--- config.mk ---
export PLATFORM = asap7
export DESIGN_NAME = adc_frame_capture
export DESIGN_NICKNAME = d
export VERILOG_FILES = /design/src/rtl/adc_frame_capture.sv
export SDC_FILE = /design/constraint.sdc
export NUM_CORES = 1
export LEC_CHECK = 0
export BUFFER_PORTS_ARGS = -buffer_cell BUFx2_ASAP7_75t_R
export CAP_MARGIN = 10
export CORE_ASPECT_RATIO = 1.25
export CORE_UTILIZATION = 50
export CORNER = BC
export DETAILED_ROUTE_END_ITERATION = 8
export PLACE_DENSITY = 0.73
export SLEW_MARGIN = 0
export SYNTH_ARGS = -nofsm -noshare
export SYNTH_HDL_FRONTEND = slang
export SYNTH_SLANG_ARGS = --single-unit
export TNS_END_PERCENT = 50
--- constraint.sdc ---
# times in ps, capacitances in fF
create_clock -name clk_in -period 235 [get_ports clk_in]
set_input_delay 11.75 -clock clk_in [delete_from_list [all_inputs] [get_ports clk_in]]
set_output_delay 11.75 -clock clk_in [all_outputs]
set_load 2 [all_outputs]
--- src/rtl/adc_frame_capture.sv ---
// adc_frame_capture: frames paired ADC samples on a chirp sync, packs each pair
// into a 32-bit word and streams it out through a show-ahead FIFO.
module adc_frame_capture #(
  parameter int unsigned bit_width  = 14,
  parameter int unsigned frame_len  = 256,
  parameter int unsigned fifo_depth = 16
) (
  input  logic                 clk_in,
  input  logic                 rst_n_in,
  input  logic                 sync_in,
  input  logic                 sample_valid_in,
  input  logic [bit_width-1:0] data_a_in,
  input  logic [bit_width-1:0] data_b_in,
  input  logic                 overrange_a_in,
  input  logic                 overrange_b_in,
  output logic [31:0]          m_data_out,
  output logic                 m_valid_out,
  input  logic                 m_ready_in,
  output logic                 m_last_out,
  output logic                 busy_out,
  output logic                 frame_ovr_out,
  output logic [15:0]          drop_cnt_out,
  output logic                 sync_err_out,
  output logic                 done_out
);

  localparam int unsigned addr_w = $clog2(fifo_depth);
  localparam int unsigned cnt_w  = 16;
  localparam int unsigned word_w = 32;

  typedef enum logic [1:0] {
    IDLE    = 2'd0,
    CAPTURE = 2'd1,
    DRAIN   = 2'd2
  } state_t;

  typedef struct packed {
    logic              last;
    logic [word_w-1:0] data;
  } entry_t;

  state_t            state_q;
  state_t            state_d;
  logic [addr_w:0]   wr_ptr_q;
  logic [addr_w:0]   rd_ptr_q;
  entry_t            mem_q [fifo_depth];
  entry_t            head_c;
  logic [cnt_w-1:0]  sample_cnt_q;
  logic [cnt_w-1:0]  drop_cnt_q;
  logic              frame_ovr_q;
  logic              sync_err_q;
  logic              done_q;
  logic              busy_q;

  logic              fifo_empty_c;
  logic              fifo_full_c;
  logic              pop_c;
  logic              push_try_c;
  logic              push_ok_c;
  logic              last_push_c;
  logic              frame_start_c;
  logic [word_w-1:0] packed_word_c;

  // FIFO status, handshake and push qualification
  always_comb begin
    fifo_empty_c  = (wr_ptr_q == rd_ptr_q);
    fifo_full_c   = (wr_ptr_q[addr_w] != rd_ptr_q[addr_w]) &&
                    (wr_ptr_q[addr_w-1:0] == rd_ptr_q[addr_w-1:0]);
    head_c        = mem_q[rd_ptr_q[addr_w-1:0]];
    pop_c         = !fifo_empty_c && m_ready_in;
    push_try_c    = (state_q == CAPTURE) && sample_valid_in;
    push_ok_c     = push_try_c && (!fifo_full_c || pop_c);
    last_push_c   = (sample_cnt_q == cnt_w'(frame_len - 1));
    frame_start_c = (state_q == IDLE) && sync_in;
  end

  // Pack overrange flags and both channel samples into one word
  always_comb begin
    packed_word_c                  = '0;
    packed_word_c[31]              = overrange_a_in;
    packed_word_c[30]              = overrange_b_in;
    packed_word_c[16 +: bit_width] = data_a_in;
    packed_word_c[0 +: bit_width]  = data_b_in;
  end

  // Next-state logic
  always_comb begin
    state_d = state_q;
    case (state_q)
      IDLE:    if (sync_in) state_d = CAPTURE;
      CAPTURE: if (push_ok_c && last_push_c) state_d = DRAIN;
      DRAIN:   if (pop_c && head_c.last) state_d = IDLE;
      default: state_d = IDLE;
    endcase
  end

  // State register
  always_ff @(posedge clk_in or negedge rst_n_in) begin
    if (!rst_n_in) state_q <= IDLE;
    else           state_q <= state_d;
  end

  // FIFO pointers; reset empties the FIFO and discards pending words
  always_ff @(posedge clk_in or negedge rst_n_in) begin
    if (!rst_n_in) begin
      wr_ptr_q <= '0;
      rd_ptr_q <= '0;
    end else begin
      if (push_ok_c) wr_ptr_q <= wr_ptr_q + (addr_w + 1)'(1);
      if (pop_c)     rd_ptr_q <= rd_ptr_q + (addr_w + 1)'(1);
    end
  end

  // FIFO storage, tagged with the end-of-frame marker
  always_ff @(posedge clk_in) begin
    if (push_ok_c) mem_q[wr_ptr_q[addr_w-1:0]] <= '{last: last_push_c, data: packed_word_c};
  end

  // Frame counters and sticky status, cleared on an accepted sync
  always_ff @(posedge clk_in or negedge rst_n_in) begin
    if (!rst_n_in) begin
      sample_cnt_q <= '0;
      drop_cnt_q   <= '0;
      frame_ovr_q  <= 1'b0;
    end else if (frame_start_c) begin
      sample_cnt_q <= '0;
      drop_cnt_q   <= '0;
      frame_ovr_q  <= 1'b0;
    end else if (push_ok_c) begin
      sample_cnt_q <= sample_cnt_q + cnt_w'(1);
      frame_ovr_q  <= frame_ovr_q | overrange_a_in | overrange_b_in;
    end else if (push_try_c && (drop_cnt_q != {cnt_w{1'b1}})) begin
      drop_cnt_q   <= drop_cnt_q + cnt_w'(1);
    end
  end

  // Registered pulses and busy flag
  always_ff @(posedge clk_in or negedge rst_n_in) begin
    if (!rst_n_in) begin
      sync_err_q <= 1'b0;
      done_q     <= 1'b0;
      busy_q     <= 1'b0;
    end else begin
      sync_err_q <= sync_in && (state_q != IDLE);
      done_q     <= (state_q == DRAIN) && pop_c && head_c.last;
      busy_q     <= (state_d != IDLE);
    end
  end

  assign m_valid_out   = !fifo_empty_c;
  assign m_data_out    = fifo_empty_c ? '0 : head_c.data;
  assign m_last_out    = !fifo_empty_c && head_c.last;
  assign busy_out      = busy_q;
  assign frame_ovr_out = frame_ovr_q;
  assign drop_cnt_out  = drop_cnt_q;
  assign sync_err_out  = sync_err_q;
  assign done_out      = done_q;

endmodule

# Yosys cells after proc, flatten, opt, wreduce, memory -nomap -nowiden

Memory sizes are Yosys's and may differ from the RTL's.
Index checks and enable logic that the tools add are counted.

Bits in registers: 48
RAM bits: 496
Bits of input ports: 35
Word-level logic and storage cells: 59
Memories: 1

$add $sub $neg: 4
Eq/ne operators: 8
Multiplexer cells: 14
Bitwise gates (word level): 2
Reductions and logical operators: 21

Memory list:

| memory | words | bits a word | rd ports | clocked after Yosys merged registers in | write ports | RTL line | text |
|---|---|---|---|---|---|---|---|
| mem_q  | 16    | 31          | 1        | 0                                       | 1           | 46       | `entry_t mem_q [fifo_depth];` |

Operators with widths:

| operator                | count |
|---|---|
| $mux W16                | 5 |
| $add A16 B1 Y16 const B | 2 |
| $mux W32                | 1 |
| $eq A16 B8 Y1 const B   | 1 |
| $ne A16 B16 Y1 const B  | 1 |
| $logic_and A1 B1 Y1     | 12 |
| $add A5 B1 Y5 const B   | 2 |
| $reduce_bool A2 Y1      | 4 |
| $mux W2                 | 3 |
| $pmux W2 S3             | 1 |
| $eq A5 B5 Y1            | 1 |
| $eq A4 B4 Y1            | 1 |
| $mux W1                 | 4 |
| $eq A2 B1 Y1 const B    | 1 |
| $eq A2 B2 Y1 const B    | 1 |
| $logic_not A1 Y1        | 2 |
| $logic_not A2 Y1        | 1 |
| $ne A2 B1 Y1 const B    | 1 |
| $or A1 B1 Y1            | 2 |
| $reduce_and A2 Y1       | 1 |
| $logic_or A1 B1 Y1      | 1 |
| $ne A1 B1 Y1            | 1 |

# Depth between registers and ports, before layout

Gate-level depths: netlist of run 1.

Word-level depth: 9
Gate-level depth with buffers: 10

# Worst setup path after synthesis of run 1

OpenSTA, ideal clock, no wires.

Path type: reg-to-reg
From: register wr_ptr_q[2]
To: memory mem_q[2][26] in the netlist's numbering
Setup time: 15.1 ps
Data arrival time: 226.6 ps
Slack: -6.7 ps
Cell stages (with the launch flop): 10
Buffers on the path: 4
Period minus slack after synthesis: 241.7 ps
Path through: DFFASRHQNx1 -> XOR2x2 -> OR4x1 -> BUFx6f -> OA211x2 -> BUFx4f -> BUFx12f -> NAND2x2 -> BUFx6f -> OA21x2

Cells in the longest elaborated chain, start to end: 7
Elaborated cells between the ends (all ways): 10

Ends and longest elaborated chain:

| what                                                           | RTL line | text |
|---|---|---|
| start: declaration                                             | 44       | `logic [addr_w:0] wr_ptr_q;` |
| start signal: assignment                                       | 109      | `if (push_ok_c) wr_ptr_q <= wr_ptr_q + (addr_w + 1)'(1);` |
| $eq A5 B5 Y1 / $eq A4 B4 Y1 (equally long branches)            | 66, 68   |  |
| $logic_not A1 Y1 / $logic_and A1 B1 Y1 (equally long branches) | 70, 67   |  |
| $logic_and A1 B1 Y1 / $logic_not A1 Y1 (equally long branches) | 70, 72   |  |
| $logic_or A1 B1 Y1                                             | 72       | `push_ok_c = push_try_c && (!fifo_full_c \|\| pop_c);` |
| $logic_and A1 B1 Y1                                            | 72       |  |
| $mux W1                                                        | 116      | `if (push_ok_c) mem_q[wr_ptr_q[addr_w-1:0]] <= '{last: last_push_c, data: packed_word_c};` |
| $mux W1 (not written as such)                                  | 116      |  |
| end: declaration                                               | 46       |  |

Parallel ways exist; a longest one is shown, timed or not.

# Worst setup path in the final report of run 1

From: register rd_ptr_q[2]
To: output m_data_out[11]

Cells in the longest elaborated chain, start to end: 2
Elaborated cells between the ends (all ways): 3

Ends and longest elaborated chain:

| what                                                   | RTL line | text |
|---|---|---|
| start: declaration                                     | 45       | `logic [addr_w:0] rd_ptr_q;` |
| start signal: assignment                               | 110      | `if (pop_c) rd_ptr_q <= rd_ptr_q + (addr_w + 1)'(1);` |
| $mem_v2 Z16 W31 / $eq A5 B5 Y1 (equally long branches) | n/a      |  |
| $mux W32 *                                             | 151      | `assign m_data_out = fifo_empty_c ? '0 : head_c.data;` |
| end: declaration                                       | 16       | `output logic [31:0] m_data_out,` |

Mark *: on every way between the ends. The rest lies on a longest branch, timed or not.

==> key figures, run 1 <==
Clocking
  – CTS max path bufs: 3
  – Clock Sinks: 544
  – CTS tree: done
  – Num CTS Buffers: 27
  – Clock-pin slew on the worst setup and hold paths: 17 ps
  – # H-tree levels: 1
  – Root buf cell: BUFx8
  – Clock Latency Late Sink: 78 ps

Timing
  – Fin. Hold Viols: 0
  – Pins Over Slew Limit: 0
  – TNS Setup: -15492 ps
  – Fmax: 3170 MHz
  – Max_slew headroom: 47.7%
  – Final min period: 316 ps
  – Tcrit/Tclk final: 134%
  – Setup violators final: 566
  – Worst setup margin: -80.9 ps
  – Skew final: 8.55 ps
  – Worst-margin pin slew: 167 ps
  – RSZ-0062 raised after global routing: true

Die
  – Core area: 773 um2
  – Die Wd: 27.0 um
  – Cell Rows: 115
  – Initial core utilization: 50.4%
  – Top-level port count: 89
  – Height of the die: 33.2 um
  – Die area: 896 um2

Critical path
  – WS Path Type: reg2out
  – Slowest stage cell, crit path: DFFASRHQNx1
  – Worst Path Required: 223 ps
  – CP cell instances: BUFx6f, BUFx10, OR3x1, AND3x1, OA21x2, BUFx3
  – CP Data Arrival Time: 304 ps
  – FF-to-FF Start: rd_ptr_q[1]
  – Worst reg2reg path endpoint: mem_q[0][15]
  – Crit path from: rd_ptr_q[2]
  – Worst Path Buf+Inv: 3
  – Worst Setup EP: m_data_out[11]
  – Crit start category: register
  – Crit path depth: 6
  – Top delay family on crit path: buffers and inverters
  – Crit-path max FO: 47
  – CP Capture Type: output port
  – Slowest stage delay, CP: 49 ps
  – R2r setup slk: -37 ps
  – Worst Reg-to-Reg Cells: 10

Final layout
  – Area Overhead vs Synth: 17.0%
  – Nets: 3564
  – N_diodes: 0
  – Register Area: 163 um2
  – Area occupied by multi-input gates: 185 um2
  – Layout cell share with drive strength beyond 1: 28.5%
  – FILL cells: 3647

Yosys
  – Netlist cell types: 39
  – YS warnings: 1
  – Avg Cell Area, Syn: 0.121 um2
  – Seq cells post-synth: 544
  – Area contributors post-synth: DFFHQNx1, AO21x1, AND3x1
  – Cell taking the most area after synthesis: DFFHQNx1
  – Synthesized area: 390 um2
  – Cells after Synth: 3209
  – Sequential area share after synthesis: 41.8%
  – Area share of the largest cell type after synthesis: 37.1%

Pwr
  – Seq pwr share: 34.1%
  – Design Power: 21.7 mW
  – Sw Pwr: 7.86 mW
  – Sw Ratio: 36.2%
  – Worst VDD drop: 16.6 mV
  – P_int: 13.8 mW
  – Clk pwr share: 12.3%
  – PwrDens: 47600 nW/um2
  – Pleak: 306 nW
  – Comb pwr share: 53.6%

Placed design
  – Detailed-placement wirelength estimate: 6450 um
  – DP Worst Slack: -6.71 ps
  – GP Congestion: 0.606
  – PortBufs: 86

Global route
  – Vias in the first global route: 27768
  – Congestion Overflow GR: 0
  – First-pass GRT wire length: 15600 um
  – Total GRT Usage: 13.6%
  – Pin count of the biggest net entering global routing: 50

Route
  – # DRC: 0
  – M3 routed WL: 5910 um
  – First-pass DRT Iterations: 5
  – DRT iter0 DRCs: 950
  – Total number of vias: 31774
  – Antenna-violating nets left: 0
  – Routed WL: 11200 um
  – Vias per inst: 8.41
  – Wire length on M2: 3430 um
  – Routed len/inst: 2.97 um
  – Routed wl M4: 1570 um

Flow run
  – Maxcap violations: 0

Outcome
  – Violated checks: setup timing
  – Status: finished, violations left

Min path
  – Hold Crit Class: in2reg
==> cell usage after synthesis <==
master,number
NAND2x2,5
BUFx6f,16
OAI22x1,1
TIELOx1,1
NOR2x1,33
AND2x4,2
DFFASRHQNx1,48
OR3x1,129
OA21x2,39
AND4x1,5
OA211x2,261
NAND3x1,2
AND5x1,7
NOR3x1,3
OA33x2,2
AO211x2,1
TIEHIx1,1
OR2x2,11
OR5x1,1
AO21x2,28
INVx1,439
OR4x1,9
AOI21x1,113
AOI221x1,1
BUFx12f,1
OA31x2,1
DFFHQNx1,496
NAND2x1,258
BUFx2,259
AND2x2,13
AOI211x1,1
BUFx3,31
AO31x2,3
BUFx4f,5
XNOR2x2,8
AO21x1,488
AND3x1,473
OAI21x1,7
XOR2x2,7
==> cell type report <==
cell class                      instances  share of cell area [%]
Multi-Input combinational cell       1916                    40.7
Sequential cell                       544                    35.7
Timing Repair Buffer                  551                    14.8
Inverter                              439                    4.24
Clock buffer                           43                    2.55
Tap cell                              230                    1.47
Tie cell                               50                   0.480
Clock inverter                          6                   0.102
==> cell families (layout without fill, tap and decap cells) <==
logic type,after synthesis,count (layout),share of synthesized area [%]
AND/OR/NAND/NOR,951,955,21.7
AO/OA/AOI/OAI,946,946,24.6
buffers and inverters,751,1039,11.3
flip-flops,544,544,41.8
XOR/XNOR,15,15,0.617
other,2,50,0.0225
==> sequential cells by signal, indices dropped and copies added (netlist names), 2 cells and up <==
name          flops
drop_cnt_out     16
state_q           2
sample_cnt_q     16
rd_ptr_q          5
mem_q           496
wr_ptr_q          5
==> worst reg2reg max path, stage by stage (launching register included) <==
cell         delay (ps)
DFFASRHQNx1          53
BUFx6f               22
XOR2x2               20
OR4x1                28
BUFx3                18
OA211x2              32
BUFx6f               19
NAND2x2              20
BUFx6f               23
BUFx3                16
AO21x1               13
==> repair_timing <==
item                                   CTS  global route
hold buffers                           129             0
setup buffers                           41            32
gates resized for setup                202           182
setup endpoints to repair              134           572
endpoints found under the hold margin  552             0
pin swaps                              159            97
gates cloned                            27            45
==> placed cells by master (no fill, tap or decap), types with 113 or more instances in the layout <==
cell / synthesis / final
AND3x1: 473 / 473
AO21x1: 488 / 488
AOI21x1: 113 / 113
BUFx2: 259 / 207
BUFx6f: 16 / 152
DFFHQNx1: 496 / 496
INVx1: 439 / 436
NAND2x1: 258 / 243
OA211x2: 261 / 261
OR3x1: 129 / 128
==> power groups by stage <==
stage | clock network, mW | registers (mW) | logic [mW]
2_1_floorplan | 0 | 7.42 | 8.28
3_3_place_gp | 0 | 7.48 | 9.95
3_5_place_dp | 0 | 7.51 | 10.0
4_1_cts | 2.65 | 7.39 | 11.0
5_1_grt | 2.74 | 7.46 | 12.0
6_report | 2.67 | 7.39 | 11.6
==> metal layers <==
layer,vias up,track usage [%],share of wire (%)
M7,-,0,0
M6,0,0,0.071
M5,7,2.54,2.7
M4,246,2.22,14
M3,2791,30.6,53
M2,17363,30.2,31
M1,11367,-,-
==> stage by stage <==
stage	cells	util, %	hold slack [ps]	instance area, um2
floorplan	3257	-	-5.15	392
global placement	3465	52.3	26.6	404
detailed placement	3465	52.3	26.4	404
CTS	3710	57.1	0.0576	441
global route	3779	59.0	1.19	456
finish	3779	59.0	3.51	456
==> worst min-delay path by stage <==
stage,start,to,depth (start not counted)
4_1_cts,data_b_in[10],mem_q[10][10],5
2_1_floorplan,rst_n_in,busy_out,0
3_3_place_gp,sync_in,sync_err_out,2
5_1_grt,data_b_in[10],mem_q[10][10],5
6_report,data_b_in[10],mem_q[10][10],5
3_5_place_dp,sync_in,sync_err_out,2
(Power assumes the default switching activity.)
==> run 2: changes to the inputs <==
--- a/config.mk
+++ b/config.mk
@@ -11,7 +11,7 @@
 export CORE_UTILIZATION = 50
 export CORNER = BC
 export DETAILED_ROUTE_END_ITERATION = 8
-export PLACE_DENSITY = 0.73
+export PLACE_DENSITY = 0.71
 export SLEW_MARGIN = 0
 export SYNTH_ARGS = -nofsm -noshare
 export SYNTH_HDL_FRONTEND = slang
==> constraint.sdc (replaced) <==
# times in ps, capacitances in fF
create_clock -name clk_in -period 320 [get_ports clk_in]
set_input_delay 16 -clock clk_in [delete_from_list [all_inputs] [get_ports clk_in]]
set_output_delay 16 -clock clk_in [all_outputs]
set_load 2 [all_outputs]
==> run 2 against run 1 <==
The run still ends with setup timing unresolved. Register-to-register slack better by 40 ps. Die area stayed put. Combinational power is 31% lower. Final area is 6.1% lower. Sequential cell count stayed put. Clock power is 28% lower. Sequential share of layout area is 2.3 points higher. Wire length is 4.5% lower. Clock skew is 3.8 ps higher. Utilization is 3.6 points lower. Critical path depth is 2 higher. Via count is 3.4% lower. Critical path type unchanged. Largest power group unchanged.
==> key figures, run 2 (synthesis results as in run 1) <==
Global route
  – Global route hottest layer: M2
  – Congestion Overflow GR: 0
  – M2 Use GR: 30.4%
  – First-pass GRT wire length: 15500 um
  – M4 Use GR: 2.67%
  – Total GRT Usage: 13.6%
  – Vias in the first global route: 27364
  – Pin count of the biggest net entering global routing: 57
  – M3 usage: 30.3%

Final layout
  – N_diodes: 0
  – Largest register FFs: 496
  – FILL cells: 3871
  – Commonest non-fill, non-tap cell in the layout: DFFHQNx1
  – Final design utilization: 55.4%
  – Commonest cells after routing, fill and taps aside: DFFHQNx1, AO21x1, AND3x1
  – Non-filler instance count after layout: 3625
  – Nets: 3410
  – Area Overhead vs Synth: 9.89%
  – Design area: 428 um2
  – Layout cell share with drive strength beyond 1: 24.7%

Die
  – Initial core utilization: 50.4%
  – Die area: 896 um2
  – Height of the die: 33.2 um
  – Cell Rows: 115
  – Core area: 773 um2
  – Top-level port count: 89
  – Die Wd: 27.0 um

Timing
  – TNS Setup: -61.5 ps
  – Pins Over Slew Limit: 0
  – Tcrit/Tclk final: 102%
  – Final Hold Slack: 3.82 ps
  – RSZ-0062 raised after global routing: true
  – Max_slew headroom: 49.3%
  – Fin. Hold Viols: 0
  – Fmax: 3050 MHz
  – Skew final: 12.3 ps
  – Final min period: 327 ps
  – Setup violators final: 19
  – Worst setup margin: -7.37 ps
  – Worst-margin pin slew: 162 ps

Critical path
  – CP Capture Type: output port
  – Crit-path max FO: 39
  – Slowest stage cell, crit path: DFFASRHQNx1
  – Worst Reg-to-Reg Cells: 11
  – Worst reg2reg path endpoint: mem_q[3][12]
  – FF-to-FF Start: rd_ptr_q[0]
  – CP Data Arrival Time: 311 ps
  – Slowest stage delay, CP: 47 ps
  – R2r setup slk: 2 ps
  – Worst Path Required: 304 ps
  – CP cell instances: BUFx10, INVx4, BUFx12f, OA211x2, OR3x1, AND3x1, OA21x2, BUFx2
  – Crit start category: register
  – WS Path Type: reg2out

Min path
  – Hold Crit Class: in2async

Route
  – DRT iter0 DRCs: 877
  – Routed WL: 10700 um
  – Antenna-violating nets left: 0
  – # DRC: 0
  – Vias per inst: 8.47
  – Total number of vias: 30691
  – First-pass DRT Iterations: 4
  – Routed len/inst: 2.95 um

Placed design
  – Placed Area: 391 um2
  – Detailed-placement wirelength estimate: 5850 um
  – DP Worst Slack: 30.5 ps
  – PortBufs: 86
  – GP Congestion: 0.557
  – Cells after DPL: 3361

Clocking
  – Root buf cell: BUFx8
  – Clock Latency Late Sink: 82 ps
  – Clock Sinks: 544
  – CTS tree: done
  – Num CTS Buffers: 28
  – Clock-pin slew on the worst setup and hold paths: 19 ps
  – CTS max path bufs: 3
  – # H-tree levels: 1

Pwr
  – Worst VDD drop: 12.4 mV
  – Design Power: 15.4 mW
  – Pleak: 264 nW
  – PwrDens: 35900 nW/um2

Outcome
  – Violated checks: setup timing
  – Status: finished, violations left

Flow run
  – Maxcap violations: 0
-- run 2: cell type report --
type / count / area (um2) / area share [%]
well taps: 230 / 6.71 / 1.57
flip-flops and latches: 544 / 163 / 38.0
clock inverters: 7 / 1.18 / 0.276
inverters: 439 / 19.4 / 4.52
clock buffers: 43 / 10.9 / 2.55
multi-input cells: 1915 / 184 / 42.9
repair buffers: 397 / 41.3 / 9.65
tie cells: 50 / 2.19 / 0.511
-- run 2: worst max path at each step --
| stage | startpoint | to | slack (ps) | cells past startpoint |
|---|---|---|---|---|
| final | rd_ptr_q[1] | m_data_out[28] | -7 | 8 |
| after global routing | rd_ptr_q[1] | m_data_out[23] | -14 | 8 |
| after CTS | rd_ptr_q[0] | m_data_out[30] | -5 | 9 |
| after detailed placement | rd_ptr_q[0] | m_data_out[3] | 31 | 8 |
| after global placement | rd_ptr_q[0] | m_data_out[30] | 33 | 8 |
| after floorplan | wr_ptr_q[2] | mem_q[2][26] | 78 | 9 |
-- run 2: timing repair --
| action | CTS | global route |
|---|---|---|
| pin swaps | 24 | 49 |
| gates resized for setup | 107 | 58 |
| cloned | 22 | 18 |
| hold buffers | 136 | 0 |
| endpoints found under the setup margin | 31 | 226 |
| setup buffers | 23 | 16 |
| hold endpoints to repair | 546 | 0 |
-- run 2: layer usage --
layer | part of all wire [%] | up-vias | routed length [um]
M1 | - | 11060 | -
M2 | 33 | 16929 | 3480
M3 | 52 | 2494 | 5540
M4 | 13 | 199 | 1430
M5 | 2.3 | 7 | 242
M6 | 0.019 | 2 | 2
M7 | 0.019 | - | 2
-- run 2: worst max-delay path, delay by kind of cell (launching register included) --
family                 cells  cell delay (ps)
AO/OA/AOI/OAI              2               58
buffers and inverters      4               76
flip-flops                 1               47
AND/OR/NAND/NOR            2               35
-- run 2: report_power, final --
part	internal [mW]	switching (mW)	leakage (nW)	total [mW]
sequential	4.72	0.702	83.3	5.42
clock	0.981	0.941	11.4	1.92
combinational	4.02	4.01	170	8.04
